===== config.mk =====
export PLATFORM = ihp-sg13g2
export DESIGN_NAME = operand_fetch_flat
export DESIGN_NICKNAME = d
export VERILOG_FILES = /design/src/rtl/operand_fetch_pkg.sv /design/src/rtl/i_regbus.sv /design/src/rtl/operand_fetch_resolve.sv /design/src/rtl/operand_fetch.sv /design/src/flat_wrapper.sv
export SDC_FILE = /design/constraint.sdc
export NUM_CORES = 1
export LEC_CHECK = 0
export BUFFER_PORTS_ARGS = -buffer_cell sg13g2_buf_2
export CAP_MARGIN = 10
export CORE_ASPECT_RATIO = 1.4
export CORE_MARGIN = 25
export CORE_UTILIZATION = 46
export CTS_CLUSTER_SIZE = 4
export DETAILED_ROUTE_END_ITERATION = 10
export PLACE_DENSITY = 0.87
export SYNTH_ARGS = -nofsm -noshare
export SYNTH_HDL_FRONTEND = slang
export SYNTH_SLANG_ARGS = --single-unit

===== constraint.sdc =====
create_clock -name clk -period 1.65 [get_ports clk]
set_clock_uncertainty 0.15 [all_clocks]
set_input_delay 0 -clock clk [delete_from_list [all_inputs] [get_ports clk]]
set_output_delay 0 -clock clk [all_outputs]
set_load 0.01 [all_outputs]

===== src/rtl/operand_fetch_pkg.sv =====
// Shared register-bus types for the decode/operand-fetch slice, plus the
// ID/EX pipeline record and a source/producer address-match helper.
package operand_fetch_pkg;

  localparam int REG_ADDR_W = 5;
  localparam int REG_DATA_W = 32;

  typedef logic [REG_ADDR_W-1:0] reg_addr_t;
  typedef logic [REG_DATA_W-1:0] reg_data_t;

  localparam logic REG_ENABLE  = 1'b1;
  localparam logic REG_DISABLE = 1'b0;

  typedef enum logic {
    RST_DISABLE = 1'b0,
    RST_ENABLE  = 1'b1
  } reset_status_t;

  typedef struct packed {
    logic      en;
    reg_addr_t addr;
  } reg_info_t;

  typedef struct packed {
    logic      en;
    reg_addr_t addr;
    reg_data_t data;
  } reg_t;

  typedef struct packed {
    logic      valid;
    reg_data_t op1;
    reg_data_t op2;
    reg_t      dest;
    logic      is_load;
  } idex_t;

  // Empty ID/EX slot used for reset, flush and hazard bubbles.
  localparam idex_t IDEX_BUBBLE = '0;

  // True when an enabled, non-$0 source reads the register a producer writes.
  function automatic logic addr_match(input reg_info_t src, input reg_t wr);
    return src.en && (src.addr != '0) && wr.en && (wr.addr == src.addr);
  endfunction

endpackage


===== src/rtl/i_regbus.sv =====
// Register-file read bus: two read ports, address/enable out, data back.
interface i_regbus;
  import operand_fetch_pkg::*;

  reg_info_t r1_info;
  reg_info_t r2_info;
  reg_data_t r1_data;
  reg_data_t r2_data;

  modport master (output r1_info, output r2_info, input r1_data, input r2_data);
  modport slave  (input r1_info, input r2_info, output r1_data, output r2_data);

endinterface


===== src/rtl/operand_fetch_resolve.sv =====
// Per-source operand resolution: picks the youngest in-flight producer of the
// source register (EX before MEM before regfile) and flags a hazard when the
// value cannot be supplied this cycle.
module operand_resolve
  import operand_fetch_pkg::*;
#(
  parameter bit FWD_EN = 1'b1
) (
  input  reg_info_t src_i,
  input  reg_data_t rf_data_i,
  input  reg_t      ex_wreg_i,
  input  logic      ex_is_load_i,
  input  reg_t      mem_wreg_i,
  output reg_data_t data_o,
  output logic      hazard_o
);

  logic ex_hit;
  logic mem_hit;

  assign ex_hit  = addr_match(src_i, ex_wreg_i);
  assign mem_hit = addr_match(src_i, mem_wreg_i);

  // Forwarding mux; $0 and disabled sources always read as zero.
  always_comb begin
    data_o = rf_data_i;
    if (!src_i.en || (src_i.addr == '0)) begin
      data_o = '0;
    end else if (FWD_EN && ex_hit && !ex_is_load_i) begin
      data_o = ex_wreg_i.data;
    end else if (FWD_EN && mem_hit) begin
      data_o = mem_wreg_i.data;
    end
  end

  // With forwarding only a load still in EX is unavailable; without it any
  // pending write in EX or MEM must drain first.
  always_comb begin
    hazard_o = FWD_EN ? (ex_hit && ex_is_load_i) : (ex_hit || mem_hit);
  end

endmodule


===== src/rtl/operand_fetch.sv =====
// Operand fetch: drives the regfile read ports, resolves both source operands
// with EX/MEM forwarding, detects load-use hazards and owns the ID/EX register.
module operand_fetch
  import operand_fetch_pkg::*;
#(
  parameter bit FWD_EN = 1'b1,
  parameter int CNT_W  = 16
) (
  input  logic             clk,
  input  reset_status_t    rst,
  input  logic             id_valid,
  input  reg_info_t        id_src1,
  input  reg_info_t        id_src2,
  input  logic             id_use_imm,
  input  reg_data_t        id_imm,
  input  reg_t             id_dest,
  input  logic             id_is_load,
  input  reg_t             ex_wreg,
  input  logic             ex_is_load,
  input  reg_t             mem_wreg,
  input  logic             ex_stall,
  input  logic             flush,
  i_regbus.master          read,
  output logic             stall_req,
  output logic             ex_valid_o,
  output reg_data_t        ex_op1_o,
  output reg_data_t        ex_op2_o,
  output reg_t             ex_dest_o,
  output logic             ex_is_load_o,
  output logic [CNT_W-1:0] lu_stall_cnt
);

  localparam reg_info_t SRC_OFF = '{en: REG_DISABLE, addr: '0};

  reg_info_t        src1_g;
  reg_info_t        src2_g;
  reg_data_t        op1_res;
  reg_data_t        op2_res;
  logic             haz1;
  logic             haz2;
  logic             hazard;
  logic             in_rst;
  idex_t            idex_q;
  idex_t            idex_d;
  logic [CNT_W-1:0] cnt_q;
  logic [CNT_W-1:0] cnt_d;

  // Read ports only see a source while a real instruction sits in ID.
  always_comb begin
    src1_g = id_valid ? id_src1 : SRC_OFF;
    src2_g = id_valid ? id_src2 : SRC_OFF;
  end

  assign read.r1_info = src1_g;
  assign read.r2_info = src2_g;

  operand_resolve #(.FWD_EN(FWD_EN)) u_res1 (
    .src_i        (src1_g),
    .rf_data_i    (read.r1_data),
    .ex_wreg_i    (ex_wreg),
    .ex_is_load_i (ex_is_load),
    .mem_wreg_i   (mem_wreg),
    .data_o       (op1_res),
    .hazard_o     (haz1)
  );

  operand_resolve #(.FWD_EN(FWD_EN)) u_res2 (
    .src_i        (src2_g),
    .rf_data_i    (read.r2_data),
    .ex_wreg_i    (ex_wreg),
    .ex_is_load_i (ex_is_load),
    .mem_wreg_i   (mem_wreg),
    .data_o       (op2_res),
    .hazard_o     (haz2)
  );

  // Hazard detection; src2 does not matter once the immediate replaces it.
  always_comb begin
    in_rst    = (rst == RST_ENABLE);
    hazard    = id_valid && (haz1 || (haz2 && !id_use_imm));
    stall_req = hazard && !flush && !in_rst;
  end

  // ID/EX next state: flush > downstream hold > hazard bubble > normal load.
  always_comb begin
    idex_d = idex_q;
    cnt_d  = cnt_q;
    if (flush) begin
      idex_d = IDEX_BUBBLE;
    end else if (ex_stall) begin
      idex_d = idex_q;
    end else if (hazard) begin
      idex_d = IDEX_BUBBLE;
      if (cnt_q != '1) begin
        cnt_d = cnt_q + 1'b1;
      end
    end else begin
      idex_d.valid   = id_valid;
      idex_d.op1     = op1_res;
      idex_d.op2     = id_use_imm ? id_imm : op2_res;
      idex_d.dest    = id_dest;
      idex_d.dest.en = id_dest.en && id_valid;
      idex_d.is_load = id_is_load;
    end
  end

  // ID/EX register and bubble counter; synchronous reset wins over everything.
  always_ff @(posedge clk) begin
    if (in_rst) begin
      idex_q <= IDEX_BUBBLE;
      cnt_q  <= '0;
    end else begin
      idex_q <= idex_d;
      cnt_q  <= cnt_d;
    end
  end

  assign ex_valid_o   = idex_q.valid;
  assign ex_op1_o     = idex_q.op1;
  assign ex_op2_o     = idex_q.op2;
  assign ex_dest_o    = idex_q.dest;
  assign ex_is_load_o = idex_q.is_load;
  assign lu_stall_cnt = cnt_q;

endmodule


===== src/flat_wrapper.sv =====
// flat-port wrapper written by rule: the top's interface ports become plain ports
module operand_fetch_flat import operand_fetch_pkg::*;
#(
  parameter bit FWD_EN = 1'b1,
  parameter int CNT_W  = 16
)
  (clk, rst, id_valid, id_src1, id_src2, id_use_imm, id_imm, id_dest, id_is_load, ex_wreg, ex_is_load, mem_wreg, ex_stall, flush, stall_req, ex_valid_o, ex_op1_o, ex_op2_o, ex_dest_o, ex_is_load_o, lu_stall_cnt, read_r1_info, read_r2_info, read_r1_data, read_r2_data);
  i_regbus read_i ();
  input  logic clk;
  input  reset_status_t rst;
  input  logic id_valid;
  input  reg_info_t id_src1;
  input  reg_info_t id_src2;
  input  logic id_use_imm;
  input  reg_data_t id_imm;
  input  reg_t id_dest;
  input  logic id_is_load;
  input  reg_t ex_wreg;
  input  logic ex_is_load;
  input  reg_t mem_wreg;
  input  logic ex_stall;
  input  logic flush;
  output logic stall_req;
  output logic ex_valid_o;
  output reg_data_t ex_op1_o;
  output reg_data_t ex_op2_o;
  output reg_t ex_dest_o;
  output logic ex_is_load_o;
  output logic [CNT_W-1:0] lu_stall_cnt;
  output wire logic [$bits(read_i.r1_info)-1:0] read_r1_info;
  output wire logic [$bits(read_i.r2_info)-1:0] read_r2_info;
  input wire logic [$bits(read_i.r1_data)-1:0] read_r1_data;
  input wire logic [$bits(read_i.r2_data)-1:0] read_r2_data;
  assign read_r1_info = read_i.r1_info;
  assign read_r2_info = read_i.r2_info;
  assign read_i.r1_data = read_r1_data;
  assign read_i.r2_data = read_r2_data;
  operand_fetch #(.FWD_EN(FWD_EN), .CNT_W(CNT_W)) u_core (.clk(clk), .rst(rst), .id_valid(id_valid), .id_src1(id_src1), .id_src2(id_src2), .id_use_imm(id_use_imm), .id_imm(id_imm), .id_dest(id_dest), .id_is_load(id_is_load), .ex_wreg(ex_wreg), .ex_is_load(ex_is_load), .mem_wreg(mem_wreg), .ex_stall(ex_stall), .flush(flush), .read(read_i), .stall_req(stall_req), .ex_valid_o(ex_valid_o), .ex_op1_o(ex_op1_o), .ex_op2_o(ex_op2_o), .ex_dest_o(ex_dest_o), .ex_is_load_o(ex_is_load_o), .lu_stall_cnt(lu_stall_cnt));
endmodule

===== ihp-sg13g2_excerpts/config.mk =====
# From ihp-sg13g2/config.mk (excerpt)
# A value set with ?= is a default, which the design's own settings replace.
export DONT_USE_CELLS += \
sg13g2_lgcp_1 \
sg13g2_sighold \
sg13g2_slgcp_1 \
sg13g2_dfrbp_2
export IO_PLACER_V ?= Metal2
export IO_PLACER_H ?= Metal3
export MIN_ROUTING_LAYER    ?= Metal2
export MAX_ROUTING_LAYER    ?= Metal5

===== ihp-sg13g2_excerpts/tech.lef =====
# From ihp-sg13g2/lef/sg13g2_tech.lef (excerpt)
LAYER Metal1
  TYPE ROUTING ;
  DIRECTION HORIZONTAL ;
  PITCH 0.42 ;
  WIDTH 0.16 ;
END Metal1
LAYER Metal2
  TYPE ROUTING ;
  DIRECTION VERTICAL ;
  PITCH 0.48 ;
  WIDTH 0.20 ;
END Metal2
LAYER Metal3
  TYPE ROUTING ;
  DIRECTION HORIZONTAL ;
  PITCH 0.42 ;
  WIDTH 0.20 ;
END Metal3
LAYER Metal4
  TYPE ROUTING ;
  DIRECTION VERTICAL ;
  PITCH 0.48 ;
  WIDTH 0.20 ;
END Metal4
LAYER Metal5
  TYPE ROUTING ;
  DIRECTION HORIZONTAL ;
  PITCH 0.42 ;
  WIDTH 0.20 ;
END Metal5
# From ihp-sg13g2/lef/sg13g2_stdcell.lef (excerpt)
SITE CoreSite
  CLASS CORE ;
  SIZE 0.48 BY 3.78 ;
END CoreSite

===== ihp-sg13g2_excerpts/setRC.tcl =====
# From ihp-sg13g2/setRC.tcl (excerpt)
# Resistance in kohm and capacitance in pF, per um of wire. Final timing uses extracted values instead.
set_layer_rc -layer Metal2 -resistance 2.53519E-03 -capacitance 1.69121E-04
set_layer_rc -layer Metal3 -resistance 1.54329E-03 -capacitance 1.82832E-04
set_layer_rc -layer Metal4 -resistance 6.31424E-04 -capacitance 1.66454E-04
set_layer_rc -layer Metal5 -resistance 6.84051E-04 -capacitance 8.57431E-05
set_wire_rc -signal -resistance 2.07259E-03 -capacitance 1.73072E-04
set_wire_rc -clock -resistance 2.48603E-03 -capacitance 1.44812E-04

===== ihp-sg13g2_excerpts/cells.lib =====
/* Parts of the Liberty data used for synthesis and timing (excerpt, values as in the source). It
   holds, for a selection of cell families, the type with the most total area after synthesis of the
   first run. Some cells of the worst setup path after synthesis of the first run are included. Some
   of that path's arcs have their delay table, with only the index points near the path's slews and
   loads. Of an arc's conditions, only those that set its delay on the path are kept. Further tables
   are examples, with their first few index points only. Other cells, attributes and tables are
   omitted. */
/* ihp-sg13g2/lib/sg13g2_stdcell_typ_1p20V_25C.lib */
library (sg13g2_stdcell_typ_1p20V_25C) {
  delay_model : table_lookup;
  capacitive_load_unit (1,pf);
  leakage_power_unit : "1pW";
  time_unit : "1ns";
  voltage_unit : "1V";
  nom_temperature : 25;
  nom_voltage : 1.2;
  operating_conditions (sg13g2_stdcell_typ_1p20V_25C) {
    process : 1;
    temperature : 25;
    voltage : 1.2;
  }
  power_lut_template (POWER_7x7ds1) {
    variable_1 : input_transition_time;
    variable_2 : total_output_net_capacitance;
  }
  lu_table_template (TIMING_DELAY_7x7ds1) {
    variable_1 : input_net_transition;
    variable_2 : total_output_net_capacitance;
  }
  power_lut_template (passive_POWER_7x1ds1) {
    variable_1 : input_transition_time;
  }
  cell (sg13g2_a21o_1) {
    area : 12.7008;
    pin (X) {
      direction : "output";
      function : "((A1*A2)+B1)";
      timing () {
        related_pin : "A2";
        timing_sense : positive_unate;
        timing_type : combinational;
        when : "!B1";
        cell_fall (TIMING_DELAY_7x7ds1) {
          index_1 ("0.0186, 0.0966");
          index_2 ("0.001, 0.0234");
          values ( \
            "0.100553, 0.165033", \
            "0.131804, 0.196942" \
          );
        }
      }
    }
    pin (A1) {
      direction : "input";
      capacitance : 0.00271758;
      rise_capacitance : 0.00270998;
      fall_capacitance : 0.00272519;
    }
    pin (A2) {
      direction : "input";
      capacitance : 0.00280734;
      rise_capacitance : 0.00285139;
      fall_capacitance : 0.00276328;
    }
    pin (B1) {
      direction : "input";
      capacitance : 0.00263163;
      rise_capacitance : 0.00269596;
      fall_capacitance : 0.00256731;
    }
  }
  cell (sg13g2_a221oi_1) {
    area : 14.5152;
    cell_leakage_power : 157.856;
    pin (Y) {
      direction : "output";
      function : "!((A1*A2)+(B1*B2)+C1)";
    }
    pin (A1) {
      direction : "input";
      capacitance : 0.00296655;
      rise_capacitance : 0.00294125;
      fall_capacitance : 0.00299185;
    }
    pin (A2) {
      direction : "input";
      capacitance : 0.00300247;
      rise_capacitance : 0.00305076;
      fall_capacitance : 0.00295419;
    }
    pin (B1) {
      direction : "input";
      capacitance : 0.00292453;
      rise_capacitance : 0.00291621;
      fall_capacitance : 0.00293285;
    }
    pin (B2) {
      direction : "input";
      capacitance : 0.00302059;
      rise_capacitance : 0.00308525;
      fall_capacitance : 0.00295594;
    }
    pin (C1) {
      direction : "input";
      capacitance : 0.0028559;
      rise_capacitance : 0.00293337;
      fall_capacitance : 0.00277843;
    }
  }
  cell (sg13g2_and2_1) {
    area : 9.072;
    cell_leakage_power : 137.61;
    pin (X) {
      direction : "output";
      function : "(A*B)";
    }
    pin (A) {
      direction : "input";
      capacitance : 0.00254256;
      rise_capacitance : 0.00254437;
      fall_capacitance : 0.00254074;
    }
    pin (B) {
      direction : "input";
      capacitance : 0.00253612;
      rise_capacitance : 0.0025895;
      fall_capacitance : 0.00248274;
    }
  }
  cell (sg13g2_and4_1) {
    area : 14.5152;
    pin (X) {
      direction : "output";
      function : "(A*B*C*D)";
      timing () {
        related_pin : "D";
        timing_sense : positive_unate;
        timing_type : combinational;
        cell_rise (TIMING_DELAY_7x7ds1) {
          index_1 ("0.0186, 0.0966");
          index_2 ("0.001, 0.0234");
          values ( \
            "0.139669, 0.222515", \
            "0.167619, 0.250848" \
          );
        }
      }
    }
    pin (A) {
      direction : "input";
      capacitance : 0.00236977;
      rise_capacitance : 0.0023564;
      fall_capacitance : 0.00238314;
    }
    pin (B) {
      direction : "input";
      capacitance : 0.00249579;
      rise_capacitance : 0.00253026;
      fall_capacitance : 0.00246131;
    }
    pin (C) {
      direction : "input";
      capacitance : 0.00249119;
      rise_capacitance : 0.00253497;
      fall_capacitance : 0.00244741;
    }
    pin (D) {
      direction : "input";
      capacitance : 0.00249915;
      rise_capacitance : 0.00255237;
      fall_capacitance : 0.00244592;
    }
  }
  cell (sg13g2_buf_1) {
    area : 7.2576;
    pin (X) {
      direction : "output";
      function : "A";
      timing () {
        related_pin : "A";
        timing_sense : positive_unate;
        timing_type : combinational;
        cell_fall (TIMING_DELAY_7x7ds1) {
          index_1 ("0.0186, 0.0966");
          index_2 ("0.001, 0.0234");
          values ( \
            "0.0526983, 0.107891", \
            "0.0854813, 0.142136" \
          );
        }
      }
    }
    pin (A) {
      direction : "input";
      capacitance : 0.00226339;
      rise_capacitance : 0.00229273;
      fall_capacitance : 0.00223405;
    }
  }
  cell (sg13g2_buf_8) {
    area : 23.5872;
    pin (X) {
      direction : "output";
      function : "A";
      timing () {
        related_pin : "A";
        timing_sense : positive_unate;
        timing_type : combinational;
        cell_fall (TIMING_DELAY_7x7ds1) {
          index_1 ("0.0186, 0.0966");
          index_2 ("0.001, 0.1872, 0.312");
          values ( \
            "0.0630408, 0.128584, 0.164302", \
            "0.100198, 0.166951, 0.202729" \
          );
        }
      }
    }
    pin (A) {
      direction : "input";
      capacitance : 0.00856578;
      rise_capacitance : 0.00870885;
      fall_capacitance : 0.00842272;
    }
  }
  cell (sg13g2_dfrbpq_1) {
    area : 48.9888;
    cell_leakage_power : 510.516;
    pin (Q) {
      direction : "output";
      function : "IQ";
      timing () {
        related_pin : "CLK";
        timing_sense : non_unate;
        timing_type : rising_edge;
        cell_rise (TIMING_DELAY_7x7ds1) {
          index_1 ("0.0186, 0.0966");
          index_2 ("0.0234, 0.039");
          values ( \
            "0.221556, 0.264872", \
            "0.259702, 0.303134" \
          );
        }
      }
    }
    pin (CLK) {
      direction : "input";
      capacitance : 0.00276968;
      rise_capacitance : 0.00296935;
      fall_capacitance : 0.00253673;
      internal_power () {
        rise_power (passive_POWER_7x1ds1) {
          index_1 ("0.0186, 0.0966, 0.174");
          values ( \
            "0.0110468, 0.0106605, 0.0106869" \
          );
        }
      }
    }
    pin (D) {
      direction : "input";
      capacitance : 0.00141962;
      rise_capacitance : 0.00140953;
      fall_capacitance : 0.00142972;
    }
    pin (RESET_B) {
      direction : "input";
      capacitance : 0.00508666;
      rise_capacitance : 0.00509659;
      fall_capacitance : 0.00507838;
    }
    ff (IQ,IQN) {
      clear : "RESET_B'";
      clocked_on : "CLK";
      next_state : "D";
    }
  }
  cell (sg13g2_mux2_1) {
    area : 18.144;
    cell_leakage_power : 246.339;
    pin (X) {
      direction : "output";
      function : "(!S*A0)+(S*A1)";
      internal_power () {
        related_pin : "S";
        rise_power (POWER_7x7ds1) {
          index_1 ("0.0186, 0.0966, 0.174");
          index_2 ("0.001, 0.0234");
          values ( \
            "0.00907677, 0.00945737", \
            "0.00898543, 0.00934673", \
            "0.00895423, 0.00924473" \
          );
        }
      }
    }
    pin (A0) {
      direction : "input";
      capacitance : 0.00278055;
      rise_capacitance : 0.00282301;
      fall_capacitance : 0.00273808;
    }
    pin (A1) {
      direction : "input";
      capacitance : 0.00288461;
      rise_capacitance : 0.0029269;
      fall_capacitance : 0.00284232;
    }
    pin (S) {
      direction : "input";
      capacitance : 0.00505031;
      rise_capacitance : 0.00509659;
      fall_capacitance : 0.00500403;
    }
  }
  cell (sg13g2_nand4_1) {
    area : 10.8864;
    pin (Y) {
      direction : "output";
      function : "!(A*B*C*D)";
      timing () {
        related_pin : "D";
        timing_sense : negative_unate;
        timing_type : combinational;
        cell_fall (TIMING_DELAY_7x7ds1) {
          index_1 ("0.0186, 0.0966, 0.174");
          index_2 ("0.001, 0.0234");
          values ( \
            "0.0829563, 0.26089", \
            "0.108794, 0.289985", \
            "0.1265, 0.313436" \
          );
        }
      }
    }
    pin (A) {
      direction : "input";
      capacitance : 0.00287103;
      rise_capacitance : 0.00290247;
      fall_capacitance : 0.00283958;
    }
    pin (B) {
      direction : "input";
      capacitance : 0.00301034;
      rise_capacitance : 0.00310698;
      fall_capacitance : 0.00291369;
    }
    pin (C) {
      direction : "input";
      capacitance : 0.00302907;
      rise_capacitance : 0.00313842;
      fall_capacitance : 0.00291972;
    }
    pin (D) {
      direction : "input";
      capacitance : 0.00299934;
      rise_capacitance : 0.00312127;
      fall_capacitance : 0.00287742;
    }
  }
  cell (sg13g2_nor2_2) {
    area : 10.8864;
    pin (Y) {
      direction : "output";
      function : "!(A+B)";
      timing () {
        related_pin : "A";
        timing_sense : negative_unate;
        timing_type : combinational;
        cell_rise (TIMING_DELAY_7x7ds1) {
          index_1 ("0.0186, 0.0966, 0.174");
          index_2 ("0.001, 0.0234, 0.039");
          values ( \
            "0.0393946, 0.106203, 0.15156", \
            "0.0627281, 0.136898, 0.183051", \
            "0.0745904, 0.16073, 0.209575" \
          );
        }
      }
    }
    pin (A) {
      direction : "input";
      capacitance : 0.00580332;
      rise_capacitance : 0.0057576;
      fall_capacitance : 0.00584904;
    }
    pin (B) {
      direction : "input";
      capacitance : 0.00560432;
      rise_capacitance : 0.00575112;
      fall_capacitance : 0.00545751;
    }
  }
}

# --- Use of the excerpt's cells after synthesis of the first run ---
synth_cells_by_type:
  columns: ["cell_type", "count", "area_um2"]
  rows:
  - ["dfrbpq_1", 120, 5878.7]
  - ["mux2_1", 66, 1197.5]
  - ["a221oi_1", 67, 972.5]
  - ["a21o_1", 43, 546.1]
  - ["and2_1", 50, 453.6]
  - ["buf_8", 19, 448.2]
  - ["buf_1", 44, 319.3]
  - ["nand4_1", 13, 141.5]
  - ["and4_1", 3, 43.5]
  - ["nor2_2", 1, 10.9]
  - ["types not in the excerpt (24)", 422, 4099.6]
  - ["all cells", 848, 14111.5]

# --- Cell delays on the worst setup path before layout of the first run ---
# OpenSTA, ideal clock, no wires.
synth_launch:
  kind: "flip-flop to flip-flop"
  launch_clk_at_ns: 0.0000
synth_arcs:
  columns: ["cell_type", "pins", "edges", "in_slew_ns", "fanout", "output_load_pF", "arc_delay_ns"]
  rows:
  - ["dfrbpq_1", "CLK to Q", "rise to rise", 0.0000, 6, 0.0262, 0.2202]
  - ["and4_1", "A to X", "rise to rise", 0.1143, 1, 0.0027, 0.1557]
  - ["buf_2", "A to X", "rise to rise", 0.0389, 4, 0.0115, 0.0820]
  - ["nand4_1", "D to Y", "rise to fall", 0.0362, 1, 0.0022, 0.0986]
  - ["buf_1", "A to X", "fall to fall", 0.0731, 5, 0.0178, 0.1178]
  - ["nor2_2", "A to Y", "fall to rise", 0.0642, 3, 0.0084, 0.0765]
  - ["and4_1", "D to X", "rise to rise", 0.0755, 1, 0.0031, 0.1678]
  - ["a221oi_1", "B2 to Y", "rise to fall", 0.0397, 1, 0.0036, 0.0690]
  - ["buf_4", "A to X", "fall to fall", 0.0725, 5, 0.0337, 0.1112]
  - ["buf_8", "A to X", "fall to fall", 0.0416, 10, 0.0277, 0.0834]
  - ["a21o_1", "A2 to X", "fall to fall", 0.0267, 1, 0.0030, 0.1097]
  - ["a21oi_1", "A1 to Y", "fall to rise", 0.0280, 1, 0.0014, 0.0524]
synth_path_end:
  arrival_ns: 1.3443
  required_time_ns: 1.3738
  slack_ns: 0.0295

==> results_tabular.tex, run 1 <==
\begin{tabular}{lr}
\hline
Metric & Value \\
\hline
\multicolumn{2}{l}{\textbf{Timing}} \\
Number of hold violations in the final report & 1 \\
Worst max-slew margin expressed relative to the limit & 89.3\% \\
Max frequency & 574 MHz \\
Period Utilization, post-route & 106\% \\
Unrepaired setup endpoints after global routing & yes \\
Slew of the pin with the lowest slew margin & 268 ps \\
Fin Hold WS & -9.69 ps \\
Max-fanout violation count & 1 \\
Sum of negative setup slack & -172 ps \\
Setup-failing EPs final & 5 \\
Post-route setup slack & -91.3 ps \\
Count of final max-slew check failures & 0 \\
Min cycle time layout & 1740 ps \\
\multicolumn{2}{l}{\textbf{Placement}} \\
Placed standard-cell area & 18500 um\^{}2 \\
Port bufs & 362 \\
Setup WS pre-CTS & -74.8 ps \\
Final HPWL DP & 37800 um \\
Global placer's final weighted congestion & 0.633 \\
\multicolumn{2}{l}{\textbf{Die}} \\
Die area & 50900 um\^{}2 \\
Overall die height & 257 um \\
Number of top-level design ports & 363 \\
Overall die width & 198 um \\
Well tap count & 0 \\
Row cnt & 54 \\
Area of the core & 30100 um\^{}2 \\
Starting density of the core & 46.9\% \\
\multicolumn{2}{l}{\textbf{Hold path}} \\
Hold crit path type & primary input to register \\
\multicolumn{2}{l}{\textbf{Setup path}} \\
Req. time, crit path & 1740 ps \\
CP Class & primary input to register \\
CP Capture Type & register \\
FF-to-FF setup slack & 30 ps \\
Crit start category & primary input \\
Data arrival time of the critical path & 1840 ps \\
Crit-path max FO & 8 \\
\multicolumn{2}{l}{\textbf{Run}} \\
Max-cap check violation count & 0 \\
\multicolumn{2}{l}{\textbf{Global routing}} \\
Overflow left after global routing & 0 \\
GR Util All Layers & 15.6\% \\
Number of global-route vias before repair & 10.4k \\
Antenna violations before repair & 0 \\
Maximum number of pins on one net before global-route repair & 17 \\
First-pass GRT wire length & 86600 um \\
\multicolumn{2}{l}{\textbf{Drt}} \\
Total DRC errors in the routed layout & 0 \\
Remaining antenna violation count after routing & 0 \\
Via count normalized by instance count & 6.69 \\
Total via count in the routed design & 11.3k \\
Number of search-and-repair iterations in the first detailed-routing pass & 7 \\
Detailed Route Iter0 Violations & 1706 \\
Post-Route WL & 65000 um \\
Detailed-route wire length per cell & 38.6 um \\
\multicolumn{2}{l}{\textbf{Logic synthesis}} \\
Largest family of logic cells by synthesized area & compound AO/OA/AOI/OAI gates \\
Compound-gate portion of the synthesized area & 20.4\% \\
Xor and xnor area share after synthesis & 1.23\% \\
Multiplexer share of the synthesized area & 8.49\% \\
Cell Area, Synth & 14100 um\^{}2 \\
Post-synthesis cell count & 848 \\
Portion of the post-synthesis area used by sequential elements & 41.7\% \\
Prevailing post-synth register cell & sg13g2\_dfrbpq\_1 \\
Seq cells post-synth & 120 \\
Mapped Avg Cell Area & 16.6 um\^{}2 \\
Post-synth cell types & 34 \\
Share of synthesized cell area in and, or, nand and nor gates & 18.1\% \\
Number of synthesis warnings & 1 \\
\multicolumn{2}{l}{\textbf{Layout}} \\
Finished layout cell area & 24000 um\^{}2 \\
Final standard cell utilization of the core & 79.9\% \\
Number of nets in the finished design & 1909 \\
Area growth syn-to-layout & 70.3\% \\
Fillers & 959 \\
Commonest cells after routing, fill and taps aside & sg13g2\_buf\_2 (394), sg13g2\_dlygate4sd3\_1 (218), sg13g2\_tiehi (120), sg13g2\_dfrbpq\_1 (119), sg13g2\_buf\_1 (93) \\
Proportion of layout cells with a drive suffix above 1 & 29.7\% \\
Most frequent standard cell in the layout excluding fill and tap cells & sg13g2\_buf\_2 \\
Antenna diode count & 0 \\
\multicolumn{2}{l}{\textbf{CTS}} \\
Clock latency at the later pin of the worst-skew pair & 370 ps \\
Count of H-tree levels built during CTS & 5 \\
Clock transition at the register clock pins on the worst setup and hold paths after CTS & 20 ps \\
CTS Sinks & 120 \\
Total CTS buffers & 49 \\
Clk Tree Root Cell & sg13g2\_buf\_8 \\
Clock buffer depth & 3 \\
TritonCTS clock tree & done \\
\multicolumn{2}{l}{\textbf{Status}} \\
Outcome & finished, violations left \\
Failing checks & hold timing, fanout limit, setup timing \\
\multicolumn{2}{l}{\textbf{Power and ir drop}} \\
Max IR drop VDD & 0.0132 V \\
Total leakage power & 669 nW \\
Total power per unit cell area & 392 nW/um\^{}2 \\
\hline
\end{tabular}
[per-stage QoR]
stage	hold WS [ps]	power [mW]	std cells
floorplan	-70.1	4.45	967
global placement	24.2	4.79	1390
detailed placement	40.6	4.81	1391
CTS	0.794	9.17	1663
global route	3.08	9.61	1685
finish	-9.69	9.43	1685
[registers in the layout, summed over array words and instances, names as in the netlist]
register             count
u_core.ex_dest_o        38
u_core.ex_op1_o         32
u_core.ex_op2_o         32
u_core.ex_valid_o        1
u_core.ex_is_load_o      1
u_core.lu_stall_cnt     16
[synth_stat cells, types with 18 or more instances]
master,number,area (um^2)
sg13g2_nand2_1,40,290
sg13g2_a22oi_1,73,792
sg13g2_dfrbpq_1,120,5880
sg13g2_buf_1,44,319
sg13g2_a21o_1,43,546
sg13g2_nor2_1,52,377
sg13g2_nand3_1,21,191
sg13g2_and2_1,50,454
sg13g2_a221oi_1,67,973
sg13g2_o21ai_1,44,399
sg13g2_mux2_1,66,1200
sg13g2_a21oi_1,18,163
sg13g2_inv_1,23,125
sg13g2_or2_1,34,308
sg13g2_buf_8,19,448
sg13g2_nor2b_1,43,390
[cells by family (layout without fill, tap and decap cells)]
family / Yosys count / count (layout)
other: 1 / 120
DFF: 120 / 120
and+or+nand+nor: 286 / 286
buffers and inverters: 118 / 836
AOI/OAI and AO/OA: 245 / 245
xor gates and xnor gates: 12 / 12
muxes: 66 / 66
[routing by layer]
metal	routed length (um)	global-route usage, %	up-vias
Metal5	219	0	-
Metal4	10400	3.47	37
Metal3	24400	20.3	1185
Metal2	30100	41.5	5317
Metal1	-	-	4734
[final cells by class]
class | count | area, um^2 | share of cell area, %
timing repair buffer | 756 | 8770 | 36.5
multi-input combinational | 609 | 6850 | 28.5
sequential | 120 | 5880 | 24.5
clock buffer | 49 | 1500 | 6.26
tie | 120 | 871 | 3.62
inverter | 23 | 125 | 0.521
clock inverter | 8 | 43.5 | 0.181
[final timing paths]
kind	start	end	cells after the start
min reg2reg	u_core.lu_stall_cnt[15]	u_core.lu_stall_cnt[15]	2
min	ex_stall	u_core.ex_dest_o[36]	4
max reg2reg	u_core.ex_op2_o[24]	u_core.ex_op2_o[24]	4
max	id_src2[4]	u_core.ex_op2_o[7]	12
[where the power goes]
group | switching (mW) | internal (mW) | total (mW)
registers | 0.0269 | 4.01 | 4.04
clock network | 1.30 | 2.89 | 4.18
logic | 0.541 | 0.665 | 1.21
[timing repair]
item,in CTS,in global routing
endpoints found under the hold margin,120,8
setup endpoints to repair,2,76
setup buffers,0,13
hold buffers,215,17
gates resized for setup,0,48
pin swaps,1,32
[critical path: stages]
cell                  delay (ps)
sg13g2_buf_2                  60
sg13g2_or4_1                 210
sg13g2_o21ai_1               240
sg13g2_buf_1                 150
sg13g2_nor3_2                 50
sg13g2_and2_1                 90
sg13g2_buf_8                 100
sg13g2_buf_2                 100
sg13g2_a221oi_1              220
sg13g2_or2_1                 150
sg13g2_a221oi_1               70
sg13g2_dlygate4sd3_1         400
(Power assumes the default switching activity.)
==> inputs of run 2 (changes only) <==
Settings changed: CORE_UTILIZATION 46 to 35, PLACE_DENSITY 0.87 to 0.71.
==> results_tabular.tex, run 2 (synthesized netlist as in run 1, its figures left out) <==
\begin{tabular}{lr}
\hline
Metric & Value \\
\hline
\multicolumn{2}{l}{\textbf{Status}} \\
Outcome & finished, violations left \\
Failing checks & hold timing, fanout limit, setup timing \\
\multicolumn{2}{l}{\textbf{Die}} \\
Number of top-level design ports & 363 (unchanged) \\
Row cnt & 62 (+15\%) \\
Die area & 63200 um\^{}2 (+24\%) \\
Overall die width & 220 um (+11\%) \\
Starting density of the core & 35.6\% (-11 points) \\
Overall die height & 288 um (+12\%) \\
Well tap count & 0 (unchanged) \\
Area of the core & 39600 um\^{}2 (+32\%) \\
\multicolumn{2}{l}{\textbf{Layout}} \\
Area growth syn-to-layout & 69.6\% \\
Proportion of layout cells with a drive suffix above 1 & 29.4\% (-0.29 points) \\
Fillers & 1928 (+100\%) \\
Number of flip-flops under the largest register name & 38 (unchanged) \\
Antenna diode count & 0 (unchanged) \\
Most frequent standard cell in the layout excluding fill and tap cells & sg13g2\_buf\_2 \\
Commonest cells after routing, fill and taps aside & sg13g2\_buf\_2 (387), sg13g2\_dlygate4sd3\_1 (224), sg13g2\_dfrbpq\_1 (120), sg13g2\_tiehi (120), sg13g2\_buf\_1 (86) \\
Finished layout cell area & 23900 um\^{}2 (-0.43\%) \\
Number of nets in the finished design & 1895 (-0.73\%) \\
Final standard cell utilization of the core & 60.4\% (-19 points) \\
Count of non-filler cells in the finished layout & 1671 (-0.83\%) \\
\multicolumn{2}{l}{\textbf{Timing}} \\
Post-route setup slack & -7.82 ps (+83.5 ps) \\
Worst max-slew margin expressed relative to the limit & 90.4\% (+1.1 points) \\
Period Utilization, post-route & 100\% (-5.1 points) \\
Unrepaired setup endpoints after global routing & yes \\
Count of final max-slew check failures & 0 (unchanged) \\
Max-fanout violation count & 1 (unchanged) \\
Fin Hold WS & -36.1 ps (-26.4 ps) \\
Setup-failing EPs final & 1 (-4) \\
Max frequency & 603 MHz (+5.0\%) \\
Min cycle time layout & 1660 ps (-83.5 ps) \\
Slew of the pin with the lowest slew margin & 240 ps (-27.9 ps) \\
Number of hold violations in the final report & 4 (+3) \\
\multicolumn{2}{l}{\textbf{Global routing}} \\
Metal4 usage & 1.00\% (-2.5 points) \\
First-pass GRT wire length & 77900 um (-10\%) \\
Overflow left after global routing & 0 (unchanged) \\
GR Util All Layers & 11.2\% (-4.4 points) \\
Number of global-route vias before repair & 9783 (-5.7\%) \\
Most heavily used metal layer in global routing & Metal2 \\
Metal3 routing resource usage after global routing & 15.9\% (-4.5 points) \\
Antenna violations before repair & 0 (unchanged) \\
Metal2 routing resource usage after global routing & 29.7\% (-12 points) \\
Maximum number of pins on one net before global-route repair & 17 (unchanged) \\
\multicolumn{2}{l}{\textbf{Drt}} \\
Remaining antenna violation count after routing & 0 (unchanged) \\
Total via count in the routed design & 10.1k (-10\%) \\
Number of search-and-repair iterations in the first detailed-routing pass & 5 (-2) \\
Metal4 WL post-DR & 5580 um (-46\%) \\
Sum of Metal3 wire segment lengths after detailed routing & 22400 um (-8.0\%) \\
Detailed Route Iter0 Violations & 1086 (-36\%) \\
DRT Metal2 WL & 29200 um (-2.9\%) \\
Post-Route WL & 57300 um (-12\%) \\
Detailed-route wire length per cell & 34.3 um (-11\%) \\
Via count normalized by instance count & 6.06 (-9.4\%) \\
Total DRC errors in the routed layout & 0 (unchanged) \\
\multicolumn{2}{l}{\textbf{Setup path}} \\
Data arrival time of the critical path & 1760 ps (-80 ps) \\
Crit start category & primary input \\
Req. time, crit path & 1750 ps (about the same) \\
Cell with the largest stage delay on the worst path & sg13g2\_dlygate4sd3\_1 \\
Register-to-Register Path Depth & 9 (+5) \\
Highest cell delay on the worst timing path & 390 ps (about the same) \\
Total stage count of the critical path & 12 (unchanged) \\
Crit-path max FO & 8 (unchanged) \\
CP Class & primary input to register \\
Number of buffer and inverter stages on the critical path & 5 (unchanged) \\
CP Capture Type & register \\
Worst path cell trace & buf\_2 -> or4\_1 -> o21ai\_1 -> buf\_2 -> nor4\_2 -> nand3\_1 -> buf\_4 -> buf\_4 -> o21ai\_1 -> or2\_1 -> a221oi\_1 -> dlygate4sd3\_1 \\
Kind of cell with the highest combined delay on the critical path & buffers and inverters \\
\multicolumn{2}{l}{\textbf{CTS}} \\
Total CTS buffers & 49 (unchanged) \\
Clock buffer depth & 3 (unchanged) \\
CTS Sinks & 120 (unchanged) \\
Clock latency at the later pin of the worst-skew pair & 370 ps (about the same) \\
Count of H-tree levels built during CTS & 5 (unchanged) \\
TritonCTS clock tree & done \\
Clk Tree Root Cell & sg13g2\_buf\_8 \\
Clock transition at the register clock pins on the worst setup and hold paths after CTS & 30 ps (about the same) \\
\multicolumn{2}{l}{\textbf{Hold path}} \\
Min-Delay Path Depth & 4 (unchanged) \\
Hold crit path type & primary input to register \\
\multicolumn{2}{l}{\textbf{Power and ir drop}} \\
Total power per unit cell area & 388 nW/um\^{}2 (-0.95\%) \\
Total leakage power & 1230 nW (+83\%) \\
Max IR drop VDD & 0.00717 V (-46\%) \\
\multicolumn{2}{l}{\textbf{Run}} \\
Max-cap check violation count & 0 (unchanged) \\
\multicolumn{2}{l}{\textbf{Placement}} \\
Setup WS pre-CTS & -62.9 ps (+11.9 ps) \\
Global placer's final weighted congestion & 0.606 (-4.3\%) \\
Instance count after placement with tap cells included & 1380 (-0.79\%) \\
Port bufs & 362 (unchanged) \\
Final HPWL DP & 39300 um (+4.0\%) \\
Placed standard-cell area & 18500 um\^{}2 (-0.26\%) \\
\hline
\end{tabular}
-- run 2: cell types whose count changed in the layout (fill, tap and decap cells not counted), sizes merged --
cell         previous run  this run
buf                   581       567
dlygate4sd2             6         0
dlygate4sd3           218       224
-- run 2: what timing repair did --
item,in CTS,in global routing
setup buffers,0,10
endpoints found under the hold margin,120,15
endpoints found under the setup margin,1,72
gates resized for setup,0,40
cloned,0,0
pin swaps,1,13
hold buffers,209,30
-- run 2: layout make-up --
class,instances,area [um^2],share of cell area (%)
flip-flops and latches,120,5880,24.6
clock inverters,8,43.5,0.182
clock buffers,49,1500,6.28
repair buffers,742,8680,36.3
inverters,23,127,0.531
tie cells,120,871,3.64
multi-input cells,609,6830,28.5
-- run 2: worst paths after layout --
| check | startpoint | to | slack [ps] |
|---|---|---|---|
| hold reg to reg | u_core.ex_dest_o[37] | u_core.ex_dest_o[37] | 140 |
| setup reg to reg | u_core.lu_stall_cnt[3] | u_core.lu_stall_cnt[12] | 30 |
| hold / removal | ex_stall | u_core.ex_op2_o[20] | -40 |
| setup / recovery | id_src2[4] | u_core.ex_op2_o[30] | -8 |
-- run 2: metrics by stage --
step / setup TNS, ps / total power, mW / hold slack, ps
6_report: -7.82 / 9.30 / -36.1
3_3_place_gp: -116 / 4.81 / 34.7
5_1_grt: -113 / 9.58 / 7.47
3_5_place_dp: -836 / 4.82 / 38.3
2_1_floorplan: 0 / 4.45 / -70.1
4_1_cts: 0 / 9.23 / 1.53
-- run 2: worst reg2reg max path, delay by kind of cell, from the launching register on --
family                 cells  stage delay (ps)
AO/OA/AOI/OAI              3              310
buffers and inverters      2              230
flip-flops                 1              190
AND/OR/NAND/NOR            4              600
-- run 2: per-layer routing --
metal	share of wire, %	up-vias
Metal1	-	4700
Metal2	51	4738
Metal3	39	682
Metal4	9.7	10
Metal5	0.10	-
-- run 2: where the power goes --
| part | switching (mW) | internal (mW) | total (mW) |
|---|---|---|---|
| clock network | 1.23 | 2.89 | 4.11 |
| registers | 0.0232 | 4.01 | 4.03 |
| logic | 0.485 | 0.665 | 1.15 |
| total | 1.74 | 7.56 | 9.30 |
==> inputs of run 3 (changes only) <==
Settings changed: PLACE_DENSITY 0.71 to 0.62.
==> results_tabular.tex, run 3 (synthesized netlist as in run 1, its figures left out) <==
\begin{tabular}{lr}
\hline
Metric & Value \\
\hline
\multicolumn{2}{l}{\textbf{Status}} \\
Outcome & finished, violations left \\
Failing checks & fanout limit \\
\multicolumn{2}{l}{\textbf{Layout}} \\
Number of nets in the finished design & 1893 (-0.11\%) \\
Count of non-filler cells in the finished layout & 1669 (-0.12\%) \\
Fillers & 2003 (+3.9\%) \\
Most frequent standard cell in the layout excluding fill and tap cells & sg13g2\_buf\_2 \\
Commonest cells after routing, fill and taps aside & sg13g2\_buf\_2 (400), sg13g2\_dlygate4sd3\_1 (219), sg13g2\_dfrbpq\_1 (120), sg13g2\_tiehi (120), sg13g2\_buf\_1 (84) \\
Area growth syn-to-layout & 68.8\% \\
Reg area & 5880 um\^{}2 (unchanged) \\
Antenna diode count & 0 (unchanged) \\
Number of flip-flops under the largest register name & 38 (unchanged) \\
Combined area of the multi-input logic cells & 6850 um\^{}2 (+0.29\%) \\
Proportion of layout cells with a drive suffix above 1 & 29.9\% (+0.51 points) \\
\multicolumn{2}{l}{\textbf{Setup path}} \\
Crit start category & primary input \\
Kind of cell with the highest combined delay on the critical path & buffers and inverters \\
Number of buffer and inverter stages on the critical path & 6 (+1) \\
Worst path cell trace & buf\_4 -> and2\_2 -> o21ai\_1 -> buf\_1 -> nor3\_2 -> buf\_2 -> nand3b\_1 -> buf\_8 -> buf\_8 -> a221oi\_1 -> or2\_1 -> a221oi\_1 -> dlygate4sd3\_1 \\
CP Capture Type & register \\
Cell with the largest stage delay on the worst path & sg13g2\_dlygate4sd3\_1 \\
Crit-path max FO & 8 (unchanged) \\
Req. time, crit path & 1750 ps (about the same) \\
Data arrival time of the critical path & 1710 ps (-50 ps) \\
Highest cell delay on the worst timing path & 400 ps (about the same) \\
CP Class & primary input to register \\
\multicolumn{2}{l}{\textbf{Drt}} \\
Via count normalized by instance count & 5.80 (-4.4\%) \\
Total DRC errors in the routed layout & 0 (unchanged) \\
Total via count in the routed design & 9676 (-4.5\%) \\
Remaining antenna violation count after routing & 0 (unchanged) \\
Post-Route WL & 53600 um (-6.3\%) \\
Number of search-and-repair iterations in the first detailed-routing pass & 5 (unchanged) \\
Detailed-route wire length per cell & 32.1 um (-6.2\%) \\
Detailed Route Iter0 Violations & 916 (-16\%) \\
\multicolumn{2}{l}{\textbf{Timing}} \\
Max-fanout violation count & 1 (unchanged) \\
Slew of the pin with the lowest slew margin & 299 ps (+58.7 ps) \\
Setup-failing EPs final & 0 (-1) \\
Number of hold violations in the final report & 0 (-4) \\
Count of final max-slew check failures & 0 (unchanged) \\
Fin Hold WS & 43.2 ps (+79.3 ps) \\
Post-route setup slack & 39.3 ps (+47.1 ps) \\
Period Utilization, post-route & 97.6\% (-2.9 points) \\
Worst max-slew margin expressed relative to the limit & 88.1\% (-2.3 points) \\
Min cycle time layout & 1610 ps (-47.1 ps) \\
Max frequency & 621 MHz (+2.9\%) \\
\multicolumn{2}{l}{\textbf{Die}} \\
Row cnt & 62 (unchanged) \\
Die area & 63200 um\^{}2 (unchanged) \\
Overall die width & 220 um (unchanged) \\
Area of the core & 39600 um\^{}2 (unchanged) \\
Starting density of the core & 35.6\% (unchanged) \\
Overall die height & 288 um (unchanged) \\
Well tap count & 0 (unchanged) \\
Number of top-level design ports & 363 (unchanged) \\
\multicolumn{2}{l}{\textbf{CTS}} \\
CTS Sinks & 120 (unchanged) \\
Clk Tree Root Cell & sg13g2\_buf\_8 \\
Clock transition at the register clock pins on the worst setup and hold paths after CTS & 30 ps (about the same) \\
Clock latency at the later pin of the worst-skew pair & 360 ps (about the same) \\
Count of H-tree levels built during CTS & 5 (unchanged) \\
Clock buffer depth & 3 (unchanged) \\
TritonCTS clock tree & done \\
Total CTS buffers & 49 (unchanged) \\
\multicolumn{2}{l}{\textbf{Run}} \\
Max-cap check violation count & 0 (unchanged) \\
\multicolumn{2}{l}{\textbf{Hold path}} \\
Hold crit path type & primary input to register \\
\multicolumn{2}{l}{\textbf{Global routing}} \\
Antenna violations before repair & 0 (unchanged) \\
Overflow left after global routing & 0 (unchanged) \\
Number of global-route vias before repair & 9683 (-1.0\%) \\
First-pass GRT wire length & 74900 um (-3.8\%) \\
Maximum number of pins on one net before global-route repair & 17 (unchanged) \\
GR Util All Layers & 10.7\% (-0.53 points) \\
\multicolumn{2}{l}{\textbf{Placement}} \\
Global placer's final weighted congestion & 0.609 (+0.41\%) \\
Port bufs & 362 (unchanged) \\
Instance count after placement with tap cells included & 1386 (+0.43\%) \\
Setup WS pre-CTS & -183 ps (-120 ps) \\
Final HPWL DP & 38900 um (-1.2\%) \\
\multicolumn{2}{l}{\textbf{Power and ir drop}} \\
Power consumption & 9.30 mW (about the same) \\
Max IR drop VDD & 0.00798 V (+11\%) \\
Total power per unit cell area & 390 nW/um\^{}2 (+0.47\%) \\
Total leakage power & 1210 nW (-1.1\%) \\
\hline
\end{tabular}
[run 3: worst register-to-register path, stage by stage, from the launching register on]
cell	delay, ps
sg13g2_dfrbpq_1	190
sg13g2_and4_1	170
sg13g2_nand4_1	150
sg13g2_nor2_2	90
sg13g2_and4_1	150
sg13g2_a221oi_1	70
sg13g2_buf_2	140
sg13g2_buf_1	110
sg13g2_a21o_1	130
sg13g2_a21oi_1	60
[run 3: what timing repair did]
| item | 4_1_cts | 5_1_grt |
|---|---|---|
| resized for setup | 0 | 37 |
| hold buffers | 211 | 21 |
| setup buffers | 0 | 7 |
| endpoints found under the setup margin | 0 | 71 |
| endpoints found under the hold margin | 115 | 12 |
[run 3: power breakdown]
group / switching (mW) / internal (mW)
clock: 1.24 / 2.88
combinational: 0.468 / 0.669
sequential: 0.0223 / 4.01
total: 1.73 / 7.56
[run 3: metal layers]
| metal | GRT usage (%) | vias up | wire length [um] |
|---|---|---|---|
| Metal1 | - | 4702 | - |
| Metal2 | 27.9 | 4535 | 28200 |
| Metal3 | 15.7 | 430 | 22100 |
| Metal4 | 0.682 | 9 | 3320 |
| Metal5 | 0 | - | 57 |
[run 3: cell type report]
cell class              count  share of cell area, %
inverters                  23                  0.541
clock buffers              49                   6.31
flip-flops and latches    120                   24.7
tie cells                 120                   3.66
clock inverters             8                  0.183
repair buffers            740                   35.9
multi-input cells         609                   28.7
[run 3: through the flow]
step | area, um^2 | utilization (%) | TNS [ps]
finish | 23800 | 60.2 | 0
global route | 23800 | 60.2 | -18.7
CTS | 23500 | 59.3 | 0
detailed placement | 18500 | 46.6 | -1950
global placement | 18500 | 46.6 | -37.8
floorplan | 15000 | - | 0
[run 3: worst paths after layout]
check | depth (start not counted) | startpoint | slack (ps) | end
worst max register to register | 9 | u_core.lu_stall_cnt[3] | 100 | u_core.lu_stall_cnt[1]
worst min-delay path | 3 | rst | 40 | u_core.lu_stall_cnt[15]
worst min register to register | 2 | u_core.ex_dest_o[37] | 150 | u_core.ex_dest_o[37]
worst max-delay path | 13 | id_valid | 40 | u_core.ex_op2_o[15]
